--- src/rtl/segment_scan_ctrl.sv ---
`timescale 1ns/1ps
// segment_scan_ctrl
//   Time-multiplexed hex display scanner. Drives one of DIGITS hex nibbles at
//   a time onto a shared digit-index / nibble bus, holding each digit for
//   SCAN_DIV clocks. Supports per-digit enable, leading-zero suppression,
//   per-digit blink and a valid/ready load port whose data is double-buffered
//   and only committed at a frame boundary so a frame never mixes old and new
//   values.
//
// Ports
//   clk         system clock
//   rst         synchronous reset, active-low
//   load_valid  load_data is offered
//   load_ready  pending buffer empty; load taken when load_valid && load_ready
//   load_data   packed digits, digit i = load_data[4*i +: 4]
//   digit_en    per-digit enable (live)
//   blank_lz    suppress leading zero digits (live)
//   blink_mask  digits hidden during blink phase 1 (live)
//   seg_an      index of the digit currently driven
//   seg_data    nibble for seg_an
//   seg_off     1 = no digit eligible, display dark
//   frame_done  1-cycle pulse after each frame-boundary tick
module segment_scan_ctrl #(
  parameter int DIGITS    = 8,
  parameter int SCAN_DIV  = 250000,
  parameter int BLINK_DIV = 50000000,
  localparam int AN_W     = $clog2(DIGITS)
) (
  input  logic                  clk,
  input  logic                  rst,
  input  logic                  load_valid,
  output logic                  load_ready,
  input  logic [4*DIGITS-1:0]   load_data,
  input  logic [DIGITS-1:0]     digit_en,
  input  logic                  blank_lz,
  input  logic [DIGITS-1:0]     blink_mask,
  output logic [AN_W-1:0]       seg_an,
  output logic [3:0]            seg_data,
  output logic                  seg_off,
  output logic                  frame_done
);

  localparam int SCAN_W  = $clog2(SCAN_DIV);
  localparam int BLINK_W = $clog2(BLINK_DIV);

  // Leading-zero mask: digits from the top down that are zero, stopping at
  // the first nonzero digit. Digit 0 is always kept so a value of zero still
  // shows a single "0".
  function automatic logic [DIGITS-1:0] lz_mask(input logic [4*DIGITS-1:0] data);
    logic [DIGITS-1:0] m;
    logic              run;
    m   = {DIGITS{1'b0}};
    run = 1'b1;
    for (int i = DIGITS - 1; i >= 1; i--) begin
      if (run && (data[4*i +: 4] == 4'h0)) begin
        m[i] = 1'b1;
      end else begin
        run = 1'b0;
      end
    end
    return m;
  endfunction

  // Lowest set bit of e at an index >= lo. Returns {found, index}.
  function automatic logic [AN_W:0] first_from(input logic [DIGITS-1:0] e, input int lo);
    logic [AN_W:0] r;
    r = {(AN_W + 1){1'b0}};
    for (int i = DIGITS - 1; i >= 0; i--) begin
      if ((i >= lo) && e[i]) begin
        r = {1'b1, AN_W'(i)};
      end else begin
        r = r;
      end
    end
    return r;
  endfunction

  logic [SCAN_W-1:0]   scan_cnt_r;
  logic [BLINK_W-1:0]  blink_cnt_r;
  logic                blink_ph_r;
  logic [AN_W-1:0]     idx_r;
  logic [4*DIGITS-1:0] active_r;
  logic [4*DIGITS-1:0] pend_r;

  logic                tick_s;
  logic [DIGITS-1:0]   blink_hide_s;
  logic [DIGITS-1:0]   elig_act_s;
  logic [DIGITS-1:0]   elig_pend_s;
  logic [DIGITS-1:0]   elig_new_s;
  logic [AN_W:0]       above_s;
  logic [AN_W:0]       low_new_s;
  logic                boundary_s;
  logic                commit_s;
  logic [4*DIGITS-1:0] new_active_s;
  logic [AN_W-1:0]     nxt_s;
  logic                none_s;
  logic [3:0]          nib_s;

  // Next-digit selection. The frame boundary is decided with the data
  // currently shown; when that boundary also commits the pending buffer, the
  // first digit of the new frame is picked with the committed data's
  // leading-zero mask so the new frame starts on the right digit.
  always_comb begin
    tick_s       = (scan_cnt_r == SCAN_W'(SCAN_DIV - 1));
    blink_hide_s = blink_ph_r ? blink_mask : {DIGITS{1'b0}};
    elig_act_s   = digit_en & ~blink_hide_s & ~(blank_lz ? lz_mask(active_r) : {DIGITS{1'b0}});
    elig_pend_s  = digit_en & ~blink_hide_s & ~(blank_lz ? lz_mask(pend_r) : {DIGITS{1'b0}});
    above_s      = first_from(elig_act_s, int'(idx_r) + 32'sd1);
    // No eligible digit above idx means a wrap; an empty mask also lands here.
    boundary_s   = ~above_s[AN_W];
    commit_s     = boundary_s & ~load_ready;
    new_active_s = commit_s ? pend_r : active_r;
    elig_new_s   = commit_s ? elig_pend_s : elig_act_s;
    low_new_s    = first_from(elig_new_s, 32'sd0);
    nxt_s        = above_s[AN_W] ? above_s[AN_W-1:0] : low_new_s[AN_W-1:0];
    none_s       = ~low_new_s[AN_W];
    nib_s        = new_active_s[{nxt_s, 2'b00} +: 4];
  end

  // Scan/blink timing, load buffering, commit and registered display outputs.
  always_ff @(posedge clk) begin
    if (!rst) begin
      scan_cnt_r  <= {SCAN_W{1'b0}};
      blink_cnt_r <= {BLINK_W{1'b0}};
      blink_ph_r  <= 1'b0;
      idx_r       <= {AN_W{1'b0}};
      active_r    <= {(4*DIGITS){1'b0}};
      pend_r      <= {(4*DIGITS){1'b0}};
      load_ready  <= 1'b1;
      seg_an      <= {AN_W{1'b0}};
      seg_data    <= 4'h0;
      seg_off     <= 1'b0;
      frame_done  <= 1'b0;
    end else begin
      frame_done <= 1'b0;
      scan_cnt_r <= tick_s ? {SCAN_W{1'b0}} : scan_cnt_r + 1'b1;

      if (blink_cnt_r == BLINK_W'(BLINK_DIV - 1)) begin
        blink_cnt_r <= {BLINK_W{1'b0}};
        blink_ph_r  <= ~blink_ph_r;
      end else begin
        blink_cnt_r <= blink_cnt_r + 1'b1;
      end

      // Accept and commit are exclusive: accept needs an empty buffer,
      // commit needs a full one.
      if (load_valid && load_ready) begin
        pend_r     <= load_data;
        load_ready <= 1'b0;
      end else if (tick_s && commit_s) begin
        active_r   <= pend_r;
        load_ready <= 1'b1;
      end else begin
        load_ready <= load_ready;
      end

      if (tick_s) begin
        frame_done <= boundary_s;
        if (none_s) begin
          seg_off <= 1'b1;
        end else begin
          idx_r    <= nxt_s;
          seg_an   <= nxt_s;
          seg_data <= nib_s;
          seg_off  <= 1'b0;
        end
      end else begin
        seg_off <= seg_off;
      end
    end
  end

endmodule

--- config.mk ---
export PLATFORM = ihp-sg13g2
export DESIGN_NAME = segment_scan_ctrl
export DESIGN_NICKNAME = d
export VERILOG_FILES = /design/src/rtl/segment_scan_ctrl.sv
export SDC_FILE = /design/constraint.sdc
export NUM_CORES = 1
export LEC_CHECK = 0
export ABC_CLOCK_PERIOD_IN_PS = 2700
export BUFFER_PORTS_ARGS = -buffer_cell sg13g2_buf_2
export CAP_MARGIN = 20
export CORE_MARGIN = 30
export CORE_UTILIZATION = 60
export CTS_BUF_LIST = sg13g2_buf_8
export CTS_CLUSTER_DIAMETER = 150
export CTS_CLUSTER_SIZE = 4
export DETAILED_ROUTE_END_ITERATION = 8
export HOLD_SLACK_MARGIN = 0.1
export PLACE_DENSITY_LB_ADDON = 0.05
export SKIP_LAST_GASP = 1
export SYNTH_ARGS = -nofsm -noshare
export SYNTH_HDL_FRONTEND = slang
export SYNTH_SLANG_ARGS = --single-unit
--- constraint.sdc ---
create_clock -name clk -period 2.7 [get_ports clk]
set_input_delay 0.135 -clock clk [delete_from_list [all_inputs] [get_ports clk]]
set_output_delay 0.135 -clock clk [all_outputs]
set_load 0.02 [all_outputs]
After elaboration in Yosys (flattened, before gate mapping) --
Index checks and enable logic that the tools add are counted.
Word-level totals: output and inout port bits 10, memory bits (writable) 0, ROM bits 0, memories kept 0, flip-flop bits (word level) 119, bits in latches 0
Cells by class: magnitude comparators 8, $add $sub $neg 3, reductions and logical operators 42, multiply operators 0, mux-type cells 49, bitwise operators 12, eq/ne operators 2, div/mod/pow operators 0, shift-type cells 1
Operators by type and width (count):
- 4-bit two-way mux | 16
- 4-bit logical NOT | 14
- 32-bit two-way mux | 1
- 8-bit two-way mux | 4
- 32-bit by 6-bit indexed part select with 4-bit output | 1
- 1-bit two-way mux | 27
- 26-bit by 1-bit adder with 26-bit output (second input constant) | 1
- 26-bit equality test (second input constant) | 1
- 8-bit AND | 3
- 8-bit NOT | 3
- 1-bit logical AND | 22
- 18-bit by 1-bit adder with 18-bit output (second input constant) | 1
- 18-bit equality test (second input constant) | 1
- 3-bit by 4-bit greater-or-equal comparator with 1-bit output (first input constant) | 4
- 1-bit by 4-bit greater-or-equal comparator with 1-bit output (first input constant) | 2
- 2-bit by 4-bit greater-or-equal comparator with 1-bit output (first input constant) | 2
- 2-bit AND reduction | 3
- 1-bit NOT | 5
- 3-bit by 1-bit adder with 4-bit output (second input constant) | 1
- 2-bit OR reduction | 2
- 3-bit two-way mux | 1
- 2-bit nonzero test | 1
- 1-bit AND | 1

Logic depth before layout (Yosys ltp) --
Gate-level depths: netlist of run 1.
depth in word-level cells 39, mapped depth 14, gate-level depth less buffers 10

Worst setup path after synthesis of run 1 --
OpenSTA, ideal clock, no wires.
path type register to register, start point register active_r[28], end point register seg_data[0], cell stages (with the launch flop) 14, slack 740 ps, arrival 1833 ps, period minus slack after synthesis 1960 ps, data required time 2573 ps, cells stage by stage dfrbpq_1 nor4_2 and4_1 buf_8 o21ai_1 a221oi_1 buf_4 and3_1 buf_8 mux2_1 a21o_1 and2_2 a221oi_1 a21oi_1
Between the ends: longest elaborated chain between the ends 33, elaborated cells on any way between the ends 52, classes of those cells shift: 1; mux: 32; bitwise: 4; reduce/logical: 15
RTL lines:
- start, declared | RTL line 82 | logic [4*DIGITS-1:0] active_r;
- start signal, assigned | RTL line 127 | active_r <= {(4*DIGITS){1'b0}};
- start signal, assigned | RTL line 151 | active_r <= pend_r;
- 4-bit logical NOT | RTL line 55 | if (run && (data[4*i +: 4] == 4'h0)) begin
- 1-bit two-way mux | RTL line 55
- 1-bit logical AND | RTL line 55
- 1-bit two-way mux | RTL line 55
- 1-bit logical AND | RTL line 55
- 1-bit two-way mux | RTL line 55
- 1-bit logical AND | RTL line 55
- 1-bit two-way mux | RTL line 55
- [9 not listed]
- 1-bit logical AND | RTL line 69 | if ((i >= lo) && e[i]) begin
- 4-bit two-way mux (2 in a row) | RTL line 69
- 1-bit NOT | RTL line 110 | boundary_s = ~above_s[AN_W];
- 1-bit AND | RTL line 111 | commit_s = boundary_s & ~load_ready;
- 8-bit two-way mux | RTL line 113 | elig_new_s = commit_s ? elig_pend_s : elig_act_s;
- 4-bit two-way mux (8 in a row) | RTL line 69
- 3-bit two-way mux | RTL line 115 | nxt_s = above_s[AN_W] ? above_s[AN_W-1:0] : low_new_s[AN_W-1:0];
- 32-bit by 6-bit indexed part select with 4-bit output | RTL line 117 | nib_s = new_active_s[{nxt_s, 2'b00} +: 4];
- end signal, assigned | RTL line 164 | seg_data <= nib_s;
- end, declared | RTL line 38 | output logic [3:0] seg_data,
Parallel ways exist; a longest one is shown, timed or not. A chain may end at the register's enable or synchronous reset.

Worst setup path after layout of run 1 --
start point register active_r[30], end point register seg_data[2]
The elaborated chain is that of the path after synthesis.

==> impl_metrics.env, run 1 <==
export IMPL_status="finished with violations"
export IMPL_violations="fanout limit"
export IMPL_drv_fanout=1
export IMPL_place_ws_ns=0.2347
export IMPL_metal4_length_mm=1.407
export IMPL_h_tree_depth=5
export IMPL_grt_pass1_wl_mm=41.35
export IMPL_areaGrowthSynthToFinish_pct=25.02
export IMPL_startpoint_type="register"
export IMPL_io_buffer_count=61
export IMPL_metal2_length_mm=13.19
export IMPL_final_cell_mix="dfrbpq_1 (119), tiehi (119), nor2_1 (79)"
export IMPL_dp_hpwl_mm=20.14
export IMPL_powerDensity_nw_per_um2=305.9
export IMPL_core_area_sq_um=19940
export IMPL_grt_setup_unrepaired="no"
export IMPL_cts_tree="built"
export IMPL_yosys_warnings=1
export IMPL_routed_wl_mm=26.33
export IMPL_start_util_pct=61.76
export IMPL_globalplace_congestion=0.5425
export IMPL_root_buffer="buf_8"
export IMPL_nWellTaps=0
export IMPL_holdCritStartpoint="rst"
export IMPL_syn_avg_cell_area_sq_um=16.42
export IMPL_vias=6172
export IMPL_ys_flop_type="dfrbpq_1"
export IMPL_timing_rr_end="seg_data[2]"
export IMPL_setup_viol=0
export IMPL_die_area_sq_um=41310
export IMPL_ant_nets=0
export IMPL_cts_path_max_buffers=3
export IMPL_final_cells=1020
export IMPL_r2r_start="active_r[30]"
export IMPL_gr_total_overflow=0
export IMPL_path_clk_slew_ns=0.02
export IMPL_worstMarginPinSlew_ns=0.4741
export IMPL_cts_sinks=119
export IMPL_crit_chain="nor4_2, and4_1, buf_1, a221oi_1, a221oi_1, a221oi_1, a21oi_2, buf_1, nand2b_1, nand3_1, a22oi_1, a21oi_1"
export IMPL_whs_endpoint="active_r[13]"
export IMPL_hold_viol_final=0
export IMPL_fmax_mhz=401.1
export IMPL_critPathMaxFanout=8
export IMPL_holdCritPathClass="in -> reg"
export IMPL_grt_max_degree=17
export IMPL_p_leak_nw=384.9
export IMPL_drtPass1Iterations=5
export IMPL_r2r_setup_slack_ns=0.21
export IMPL_drt_iter0_drc=395
export IMPL_crit_top_cell="a221oi_1"
export IMPL_fin_tns_setup_ns=0
export IMPL_antenna_found_initial=0
export IMPL_die_w_microns=203.3
export IMPL_placed_cells=926
export IMPL_clock_latency_ns=0.30
export IMPL_ys_ff_latch=119
export IMPL_ios=62
export IMPL_drc=0
export IMPL_track_usage_pct=8.520
export IMPL_r2r_cells=12
export IMPL_critPathSlowestCell="and4_1"
export IMPL_worstPathRequired_ns=2.87
export IMPL_antenna_cells=0
export IMPL_die_y_microns=203.3
export IMPL_fin_crit_ns=2.493
export IMPL_fin_nets=1065
export IMPL_ys_types=38
export IMPL_num_rows=37
export IMPL_min_period_over_period_pct=92.35
export IMPL_fillerInstances=843
export IMPL_syn_cell_area_sq_um=12310
export IMPL_grt_pass1_vias=6285
export IMPL_drive_gt1_share_pct=12.45
export IMPL_cts_buffers=49
export IMPL_ys_seq_area_share_pct=47.34
export IMPL_viasPerCell=6.051
export IMPL_min_path_cells=3
export IMPL_maxSlewViolCount=0
export IMPL_wl_per_cell_microns=25.81
export IMPL_crit_type="reg -> reg"
export IMPL_crit_arrival_ns=2.66
export IMPL_dr_wl_metal3_mm=11.71
export IMPL_maxCapViolCount=0
export IMPL_finClkSkew_ns=0.008101
export IMPL_peakVddDrop_v=0.007566
export IMPL_maxSlewHeadroom_pct=81.09
export IMPL_slowest_delay_ns=0.30
export IMPL_worstSetupEndpointType="register"
export IMPL_finalWorstSetupSlack_ns=0.2066
export IMPL_synth_cells=750
[report_power, final]
part | total (mW) | internal, mW | switching (mW)
combinational | 0.294 | 0.124 | 0.170
clock | 1.96 | 1.33 | 0.624
sequential | 2.46 | 2.43 | 0.0268
total | 4.71 | 3.89 | 0.821
[metal layers]
layer	GRT usage [%]	part of all wire, %
Metal2	21.16	50
Metal3	13.44	44
Metal4	0.3261	5.3
Metal5	0	0.065
[worst max path at each step]
stage,startpoint,end,slack [ns],depth (start not counted)
after floorplan,active_r[28],seg_data[0],0.74,13
after global placement,active_r[30],seg_data[2],0.34,12
after detailed placement,active_r[30],seg_data[2],0.23,12
after CTS,active_r[30],seg_data[2],0.22,12
after global routing,active_r[30],seg_data[2],0.02,12
final,active_r[30],seg_data[2],0.21,12
[through the flow]
step | cell area [sq um] | power (mW) | hold WS, ns | util (%)
3_3_place_gp | 13600 | 2.717 | 0.2970 | 68.22
3_5_place_dp | 13600 | 2.725 | 0.3127 | 68.22
6_report | 15400 | 4.709 | 0.1708 | 77.21
5_1_grt | 15400 | 4.841 | 0.1799 | 77.21
4_1_cts | 15400 | 4.703 | 0.1569 | 77.21
2_1_floorplan | 13170 | 2.645 | 0.2443 | -
[critical path: cells and delay by family (launching register included)]
kind / cells / cell delay, ns
and+or+nand+nor: 4 / 0.68
AOI/OAI and AO/OA: 6 / 1.08
DFF: 1 / 0.21
buffers and inverters: 2 / 0.38
[sequential cells by signal, summed over array words and instances (netlist names)]
name / flops
idx_r: 3
frame_done: 1
pend_r: 32
active_r: 32
scan_cnt_r: 18
blink_cnt_r: 26
seg_off: 1
load_ready: 1
blink_ph_r: 1
seg_data: 4
[repair_timing]
| item | 4_1_cts | 5_1_grt |
|---|---|---|
| endpoints found under the hold margin | 32 | 0 |
| setup buffers | 0 | 0 |
| hold buffers | 36 | 0 |
| gates resized for setup | 0 | 0 |
[cell type report]
| type | count | area [sq um] | area share, % |
|---|---|---|---|
| multi-input combinational | 553 | 5866 | 38.10 |
| timing repair buffer | 144 | 1482 | 9.629 |
| tie | 119 | 863.7 | 5.610 |
| clock inverter | 9 | 48.99 | 0.3182 |
| clock buffer | 49 | 1156 | 7.507 |
| inverter | 27 | 148.8 | 0.9664 |
| sequential | 119 | 5830 | 37.87 |
[Yosys cell counts, types with 8 or more instances]
| library cell | number | area share [%] |
|---|---|---|
| mux2_1 | 45 | 6.6 |
| nand2_1 | 77 | 4.5 |
| nor3_1 | 12 | 0.88 |
| buf_1 | 31 | 1.8 |
| nor4_1 | 16 | 1.4 |
| and2_1 | 42 | 3.1 |
| xor2_1 | 19 | 2.2 |
| dfrbpq_1 | 119 | 47 |
| nand3b_1 | 8 | 0.83 |
| a21oi_1 | 51 | 3.8 |
| a22oi_1 | 10 | 0.88 |
| inv_1 | 26 | 1.1 |
| a221oi_1 | 19 | 2.2 |
| a21o_1 | 8 | 0.83 |
| buf_2 | 12 | 0.88 |
| nor2_1 | 79 | 4.7 |
| nand3_1 | 54 | 4.0 |
| xnor2_1 | 24 | 2.8 |
| nand4_1 | 11 | 0.97 |
| nand2b_1 | 14 | 1.0 |
| o21ai_1 | 26 | 1.9 |
[logic make-up (layout without fill, tap and decap cells)]
family / Yosys count / in the layout / synth area share, %
simple gates: 344 / 344 / 24.92
mux: 48 / 48 / 7.559
other cells: 1 / 119 / 0.05894
buf+inv: 77 / 229 / 4.966
compound gates: 118 / 118 / 10.09
xor+xnor: 43 / 43 / 5.069
flops: 119 / 119 / 47.34
No activity file was read; power rests on OpenSTA's default activity.
==> run 2: changes to the inputs <==
- CORE_UTILIZATION: 60 -> 25
- RECOVER_POWER: unset -> 25
==> run 2 against run 1 <==
Sequential power hardly changed. Utilization is 45 points lower. Worst hold slack better by 0.011 ns. Routed wire length is 15% higher. Clock power hardly changed. Critical path type unchanged. Global-route usage is 3.4 points lower. Critical path depth is 1 lower. Largest power group unchanged. Register-to-register slack better by 0.095 ns. The run still ends with fanout limit unresolved. Maximum frequency is 4.0% higher. Sequential share of layout area is 0.36 points lower.
==> impl_metrics.env, run 2 (same netlist as run 1, synthesis figures left out) <==
export IMPL_final_cell_mix="dfrbpq_1 (119), tiehi (119), nor2_1 (79)"
export IMPL_timing_rr_end="seg_data[1]"
export IMPL_worstMarginPinSlew_ns=0.3854
export IMPL_maxSlewHeadroom_pct=84.63
export IMPL_die_area_sq_um=79490
export IMPL_drtPass1Iterations=4
export IMPL_vias=5878
export IMPL_cts_sinks=119
export IMPL_drv_fanout=1
export IMPL_wl_per_cell_microns=29.29
export IMPL_critPathSlowestCell="and4_1"
export IMPL_track_usage_pct=5.144
export IMPL_peakVddDrop_v=0.005224
export IMPL_start_util_pct=25.38
export IMPL_finalCoreUtilization_pct=32.04
export IMPL_slowest_delay_ns=0.32
export IMPL_ant_nets=0
export IMPL_r2r_cells=11
export IMPL_critPathBufInv=1
export IMPL_pwr_share_clk_pct=41.5
export IMPL_crit_type="reg -> reg"
export IMPL_root_buffer="buf_8"
export IMPL_cts_path_max_buffers=3
export IMPL_holdCritPathClass="in -> reg"
export IMPL_fmax_mhz=416.9
export IMPL_switchingPower_uw=834.9
export IMPL_drc=0
export IMPL_crit_end="seg_data[1]"
export IMPL_h_tree_depth=5
export IMPL_clock_latency_ns=0.30
export IMPL_cts_resized=0
export IMPL_hold_viol_final=0
export IMPL_largestRegisters="active_r x32, pend_r x32, blink_cnt_r x26"
export IMPL_grt_pass1_wl_mm=46.66
export IMPL_placed_cell_area_sq_um=13780
export IMPL_path_clk_slew_ns=0.02
export IMPL_crit_arrival_ns=2.57
export IMPL_maxSlewViolCount=0
export IMPL_areaGrowthSynthToFinish_pct=26.21
export IMPL_viasPerCell=5.663
export IMPL_drt_iter0_drc=170
export IMPL_final_area_sq_um=15540
export IMPL_swShare_pct=17.64
export IMPL_setup_viol=0
export IMPL_routed_wl_mm=30.40
export IMPL_fin_nets=1083
export IMPL_antenna_cells=0
export IMPL_whs_ns=0.1815
export IMPL_globalplace_congestion=0.5123
export IMPL_startpoint="active_r[30]"
export IMPL_finClkSkew_ns=0.003804
export IMPL_fin_crit_ns=2.398
export IMPL_die_w_microns=281.9
export IMPL_r2r_setup_slack_ns=0.30
export IMPL_cts_tree="built"
export IMPL_maxCapViolCount=0
export IMPL_antenna_found_initial=0
export IMPL_core_area_sq_um=48510
export IMPL_worstSetupEndpointType="register"
export IMPL_grt_max_degree=17
export IMPL_gr_total_overflow=0
export IMPL_fin_tns_setup_ns=0
export IMPL_violations="fanout limit"
export IMPL_crit_top_cell="a221oi_1"
export IMPL_dp_hpwl_mm=24.71
export IMPL_p_comb_share_pct=6.6
export IMPL_critPathMaxFanout=8
export IMPL_num_rows=58
export IMPL_drive_gt1_share_pct=11.95
export IMPL_grt_pass1_vias=6436
export IMPL_worstPathRequired_ns=2.88
export IMPL_crit_chain="nor4_2, and4_1, a221oi_1, a221oi_1, a221oi_1, a21oi_2, buf_8, mux2_1, mux2_1, a22oi_1, a21oi_1"
export IMPL_min_period_over_period_pct=88.83
export IMPL_grt_setup_unrepaired="no"
export IMPL_die_y_microns=281.9
export IMPL_r2r_start="active_r[30]"
export IMPL_ios=62
export IMPL_cp_top_family="compound AO/OA/AOI/OAI gates"
export IMPL_startpoint_type="register"
export IMPL_io_buffer_count=61
export IMPL_status="finished with violations"
export IMPL_powerDensity_nw_per_um2=304.4
export IMPL_p_leak_nw=2125
export IMPL_cp_depth=11
export IMPL_seqPwrFrac_pct=51.8
export IMPL_cts_buffers=49
export IMPL_power_mw=4.732
export IMPL_nWellTaps=0
export IMPL_intPower_mw=3.895
run 2: cell count changes in the layout (fill, tap and decap cells not counted), sizes merged:
cell         before  now
buf             157  176
dlygate4sd3      36   35
run 2: per-stage QoR:
| stage | cells | setup slack, ns |
|---|---|---|
| global route | 1038 | 0.03357 |
| detailed placement | 944 | 0.2199 |
| floorplan | 868 | 0.7397 |
| finish | 1038 | 0.3016 |
| CTS | 1037 | 0.2016 |
| global placement | 944 | 0.2355 |
run 2: worst min path at each step:
stage                                end           start  cells after the start  slack, ns
after floorplan               pend_r[31]   load_data[31]                      2       0.24
after global placement    blink_cnt_r[0]  blink_cnt_r[0]                      1       0.29
after detailed placement   scan_cnt_r[0]   scan_cnt_r[0]                      1       0.31
after CTS                   active_r[22]             rst                      2       0.11
after global routing          pend_r[13]      load_valid                      4       0.19
final                         pend_r[17]      load_valid                      4       0.18
run 2: timing repair:
| action | CTS | global route |
|---|---|---|
| hold buffers | 35 | 0 |
| setup endpoints to repair | 0 | 2 |
| endpoints found under the hold margin | 32 | 0 |
| setup buffers | 0 | 1 |
run 2: worst register-to-register path: cells and delay by family (launching register included):
family | cells | stage delay (ns)
buffers and inverters | 1 | 0.13
multiplexers | 2 | 0.32
AND/OR/NAND/NOR | 2 | 0.57
flip-flops | 1 | 0.23
AO/OA/AOI/OAI | 6 | 1.06
run 2: area by class of cell:
type                            instances  area (sq um)
Fill cell                            3268         32970
Multi-Input combinational cell        553          5866
Sequential cell                       119          5830
Timing Repair Buffer                  162          1629
Clock buffer                           49          1156
Tie cell                              119         863.7
Inverter                               27         148.8
Clock inverter                          9         48.99
run 2: power by group through the flow:
stage	Clock, mW	Combinational [mW]	Sequential, mW
2_1_floorplan	0	0.182	2.46
3_3_place_gp	0	0.285	2.47
3_5_place_dp	0	0.284	2.47
4_1_cts	2.01	0.317	2.45
5_1_grt	2.10	0.355	2.46
6_report	1.96	0.314	2.45
run 2: per-layer routing:
layer	part of all wire [%]	track usage (%)	wire, microns
Metal5	0	0	0
Metal4	1.5	0.05331	465
Metal3	49	9.116	14860
Metal2	50	11.63	15080
==> run 3: changes to the inputs <==
- ABC_AREA: unset -> 0
- ABC_CLOCK_PERIOD_IN_PS: 2700 -> 2800
- CTS_BUF_LIST: sg13g2_buf_8 -> unset
- clock period: 2.7 -> 2.8 ns (I/O delays scaled with it)
==> run 3 against run 2 <==
The flow still finishes with violations (fanout limit). Setup slack lost 0.029 ns. Power grew 6.9%. Final area rose by 2.3%. Global-route usage is 0.067 points lower. Non-clock buffer count is 4 higher. Clock skew increased by 0.0059 ns. Critical path depth stayed put. Utilization rose by 0.73 points. First-iteration DRC count rose by 72%. Via count down 0.17%. Critical endpoint unchanged.
==> impl_metrics.env, run 3 (same netlist as run 1, synthesis figures left out) <==
export IMPL_worstPathRequired_ns=3.04
export IMPL_worstMarginPinSlew_ns=0.4071
export IMPL_finClkSkew_ns=0.009670
export IMPL_drc=0
export IMPL_grt_max_degree=17
export IMPL_drive_gt1_share_pct=11.42
export IMPL_vias=5868
export IMPL_cts_path_max_buffers=3
export IMPL_routed_wl_mm=30.27
export IMPL_metal4_length_microns=296
export IMPL_critPathSlowestCell="and4_1"
export IMPL_peakVddDrop_v=0.005548
export IMPL_metal2_length_mm=15.63
export IMPL_fin_crit_ns=2.528
export IMPL_critPathMaxFanout=7
export IMPL_fin_tns_setup_ns=0
export IMPL_grt_pass1_vias=6399
export IMPL_top_layer="Metal4"
export IMPL_io_buffer_count=61
export IMPL_startpoint_type="register"
export IMPL_r2r_setup_slack_ns=0.27
export IMPL_antenna_found_initial=0
export IMPL_cts_sinks=119
export IMPL_timing_rr_end="seg_data[1]"
export IMPL_power_mw=5.060
export IMPL_start_util_pct=25.38
export IMPL_slowest_delay_ns=0.29
export IMPL_die_area_sq_um=79490
export IMPL_final_area_sq_um=15900
export IMPL_startpoint="active_r[24]"
export IMPL_ios=62
export IMPL_violations="fanout limit"
export IMPL_drt_iter0_drc=292
export IMPL_maxCapViolCount=0
export IMPL_viasPerCell=5.631
export IMPL_finalCoreUtilization_pct=32.77
export IMPL_grt_setup_unrepaired="no"
export IMPL_hold_viol_final=0
export IMPL_crit_type="reg -> reg"
export IMPL_root_buffer="buf_8"
export IMPL_nWellTaps=0
export IMPL_maxSlewViolCount=0
export IMPL_h_tree_depth=5
export IMPL_gr_total_overflow=0
export IMPL_track_usage_pct=5.076
export IMPL_min_period_over_period_pct=90.28
export IMPL_cts_buffers=49
export IMPL_placed_cell_area_sq_um=13760
export IMPL_drtPass1Iterations=4
export IMPL_switchingPower_uw=890.2
export IMPL_die_w_microns=281.9
export IMPL_p_leak_nw=2115
export IMPL_holdCritPathClass="reg -> reg"
export IMPL_crit_arrival_ns=2.77
export IMPL_powerDensity_nw_per_um2=318.3
export IMPL_grt_pass1_wl_mm=46.14
export IMPL_fillerInstances=3219
export IMPL_antenna_cells=0
export IMPL_status="finished with violations"
export IMPL_cts_hold_buf=36
export IMPL_dp_hpwl_mm=24.56
export IMPL_drv_fanout=1
export IMPL_setup_viol=0
export IMPL_cts_resized=0
export IMPL_crit_chain="nor4_2, and4_1, buf_1, a21oi_2, a221oi_1, and3_1, buf_1, buf_1, mux4_1, a22oi_1, a21oi_1"
export IMPL_crit_top_cell="buf_1"
export IMPL_fin_nets=1087
export IMPL_cts_tree="built"
export IMPL_dr_wl_metal3_mm=14.35
export IMPL_die_y_microns=281.9
export IMPL_clock_latency_ns=0.37
export IMPL_swShare_pct=17.59
export IMPL_seqPwrFrac_pct=46.8
export IMPL_crit_end="seg_data[1]"
export IMPL_whs_ns=0.3092
export IMPL_worstSetupEndpointType="register"
export IMPL_core_area_sq_um=48510
export IMPL_ant_nets=0
export IMPL_num_rows=58
export IMPL_cts_setup_buffers=0
export IMPL_largestRegisters="active_r x32, pend_r x32, blink_cnt_r x26"
export IMPL_globalplace_congestion=0.5133
export IMPL_fmax_mhz=395.6
export IMPL_wl_per_cell_microns=29.05
export IMPL_path_clk_slew_ns=0.02
export IMPL_r2r_cells=11
export IMPL_final_cell_mix="dfrbpq_1 (119), tiehi (119), nor2_1 (79)"
export IMPL_pwr_share_clk_pct=47.3
export IMPL_p_comb_share_pct=5.9
export IMPL_intPower_mw=4.167
export IMPL_maxSlewHeadroom_pct=83.77
export IMPL_r2r_start="active_r[24]"
export IMPL_areaGrowthSynthToFinish_pct=29.10
## run 3: changes by cell type in the layout (fill, tap and decap cells not counted)
cell	previous run	this run
buf_8	50	33
buf_16	0	16
dlygate4sd3_1	35	37
buf_2	54	53
buf_1	69	76
buf_4	3	0
## run 3: worst max-delay path: cells and delay by family (launching register included)
kind / cells / cell delay [ns]
AO/OA/AOI/OAI: 4 / 0.53
buffers and inverters: 3 / 0.58
flip-flops: 1 / 0.22
multiplexers: 1 / 0.29
AND/OR/NAND/NOR: 3 / 0.77
## run 3: worst min path at each step
stage                         from              to  slack [ns]  cells after the start
finish              blink_cnt_r[0]  blink_cnt_r[0]        0.31                      1
global route         load_data[14]      pend_r[14]        0.25                      4
CTS                     load_valid       pend_r[1]        0.11                      4
detailed placement  blink_cnt_r[0]  blink_cnt_r[0]        0.30                      1
global placement     scan_cnt_r[0]   scan_cnt_r[0]        0.30                      1
floorplan            load_data[31]      pend_r[31]        0.25                      2
## run 3: layer usage
layer,up-vias,global-route usage (%)
Metal5,-,0
Metal4,0,0
Metal3,59,8.800
Metal2,2639,11.78
Metal1,3170,-
## run 3: layout make-up
class	instances	area, sq um	share of cell area (%)
sequential	119	5830	36.67
multi-input combinational	553	5866	36.90
timing repair buffer	166	1637	10.29
clock buffer	49	1504	9.461
inverter	27	148.8	0.9359
clock inverter	9	48.99	0.3081
tie	119	863.7	5.433
## run 3: power groups by stage
stage                     registers (mW)  clock network [mW]  logic, mW
after floorplan                     2.37                   0      0.175
after global placement              2.39                   0      0.270
after detailed placement            2.39                   0      0.269
after CTS                           2.37                2.44      0.301
after global routing                2.37                2.54      0.340
final                               2.37                2.39      0.300
## run 3: stage by stage
step	setup WS (ns)	cells
4_1_cts	0.2614	1041
5_1_grt	0.03025	1042
2_1_floorplan	0.8397	868
6_report	0.2722	1042
3_3_place_gp	0.2666	947
3_5_place_dp	0.2747	947
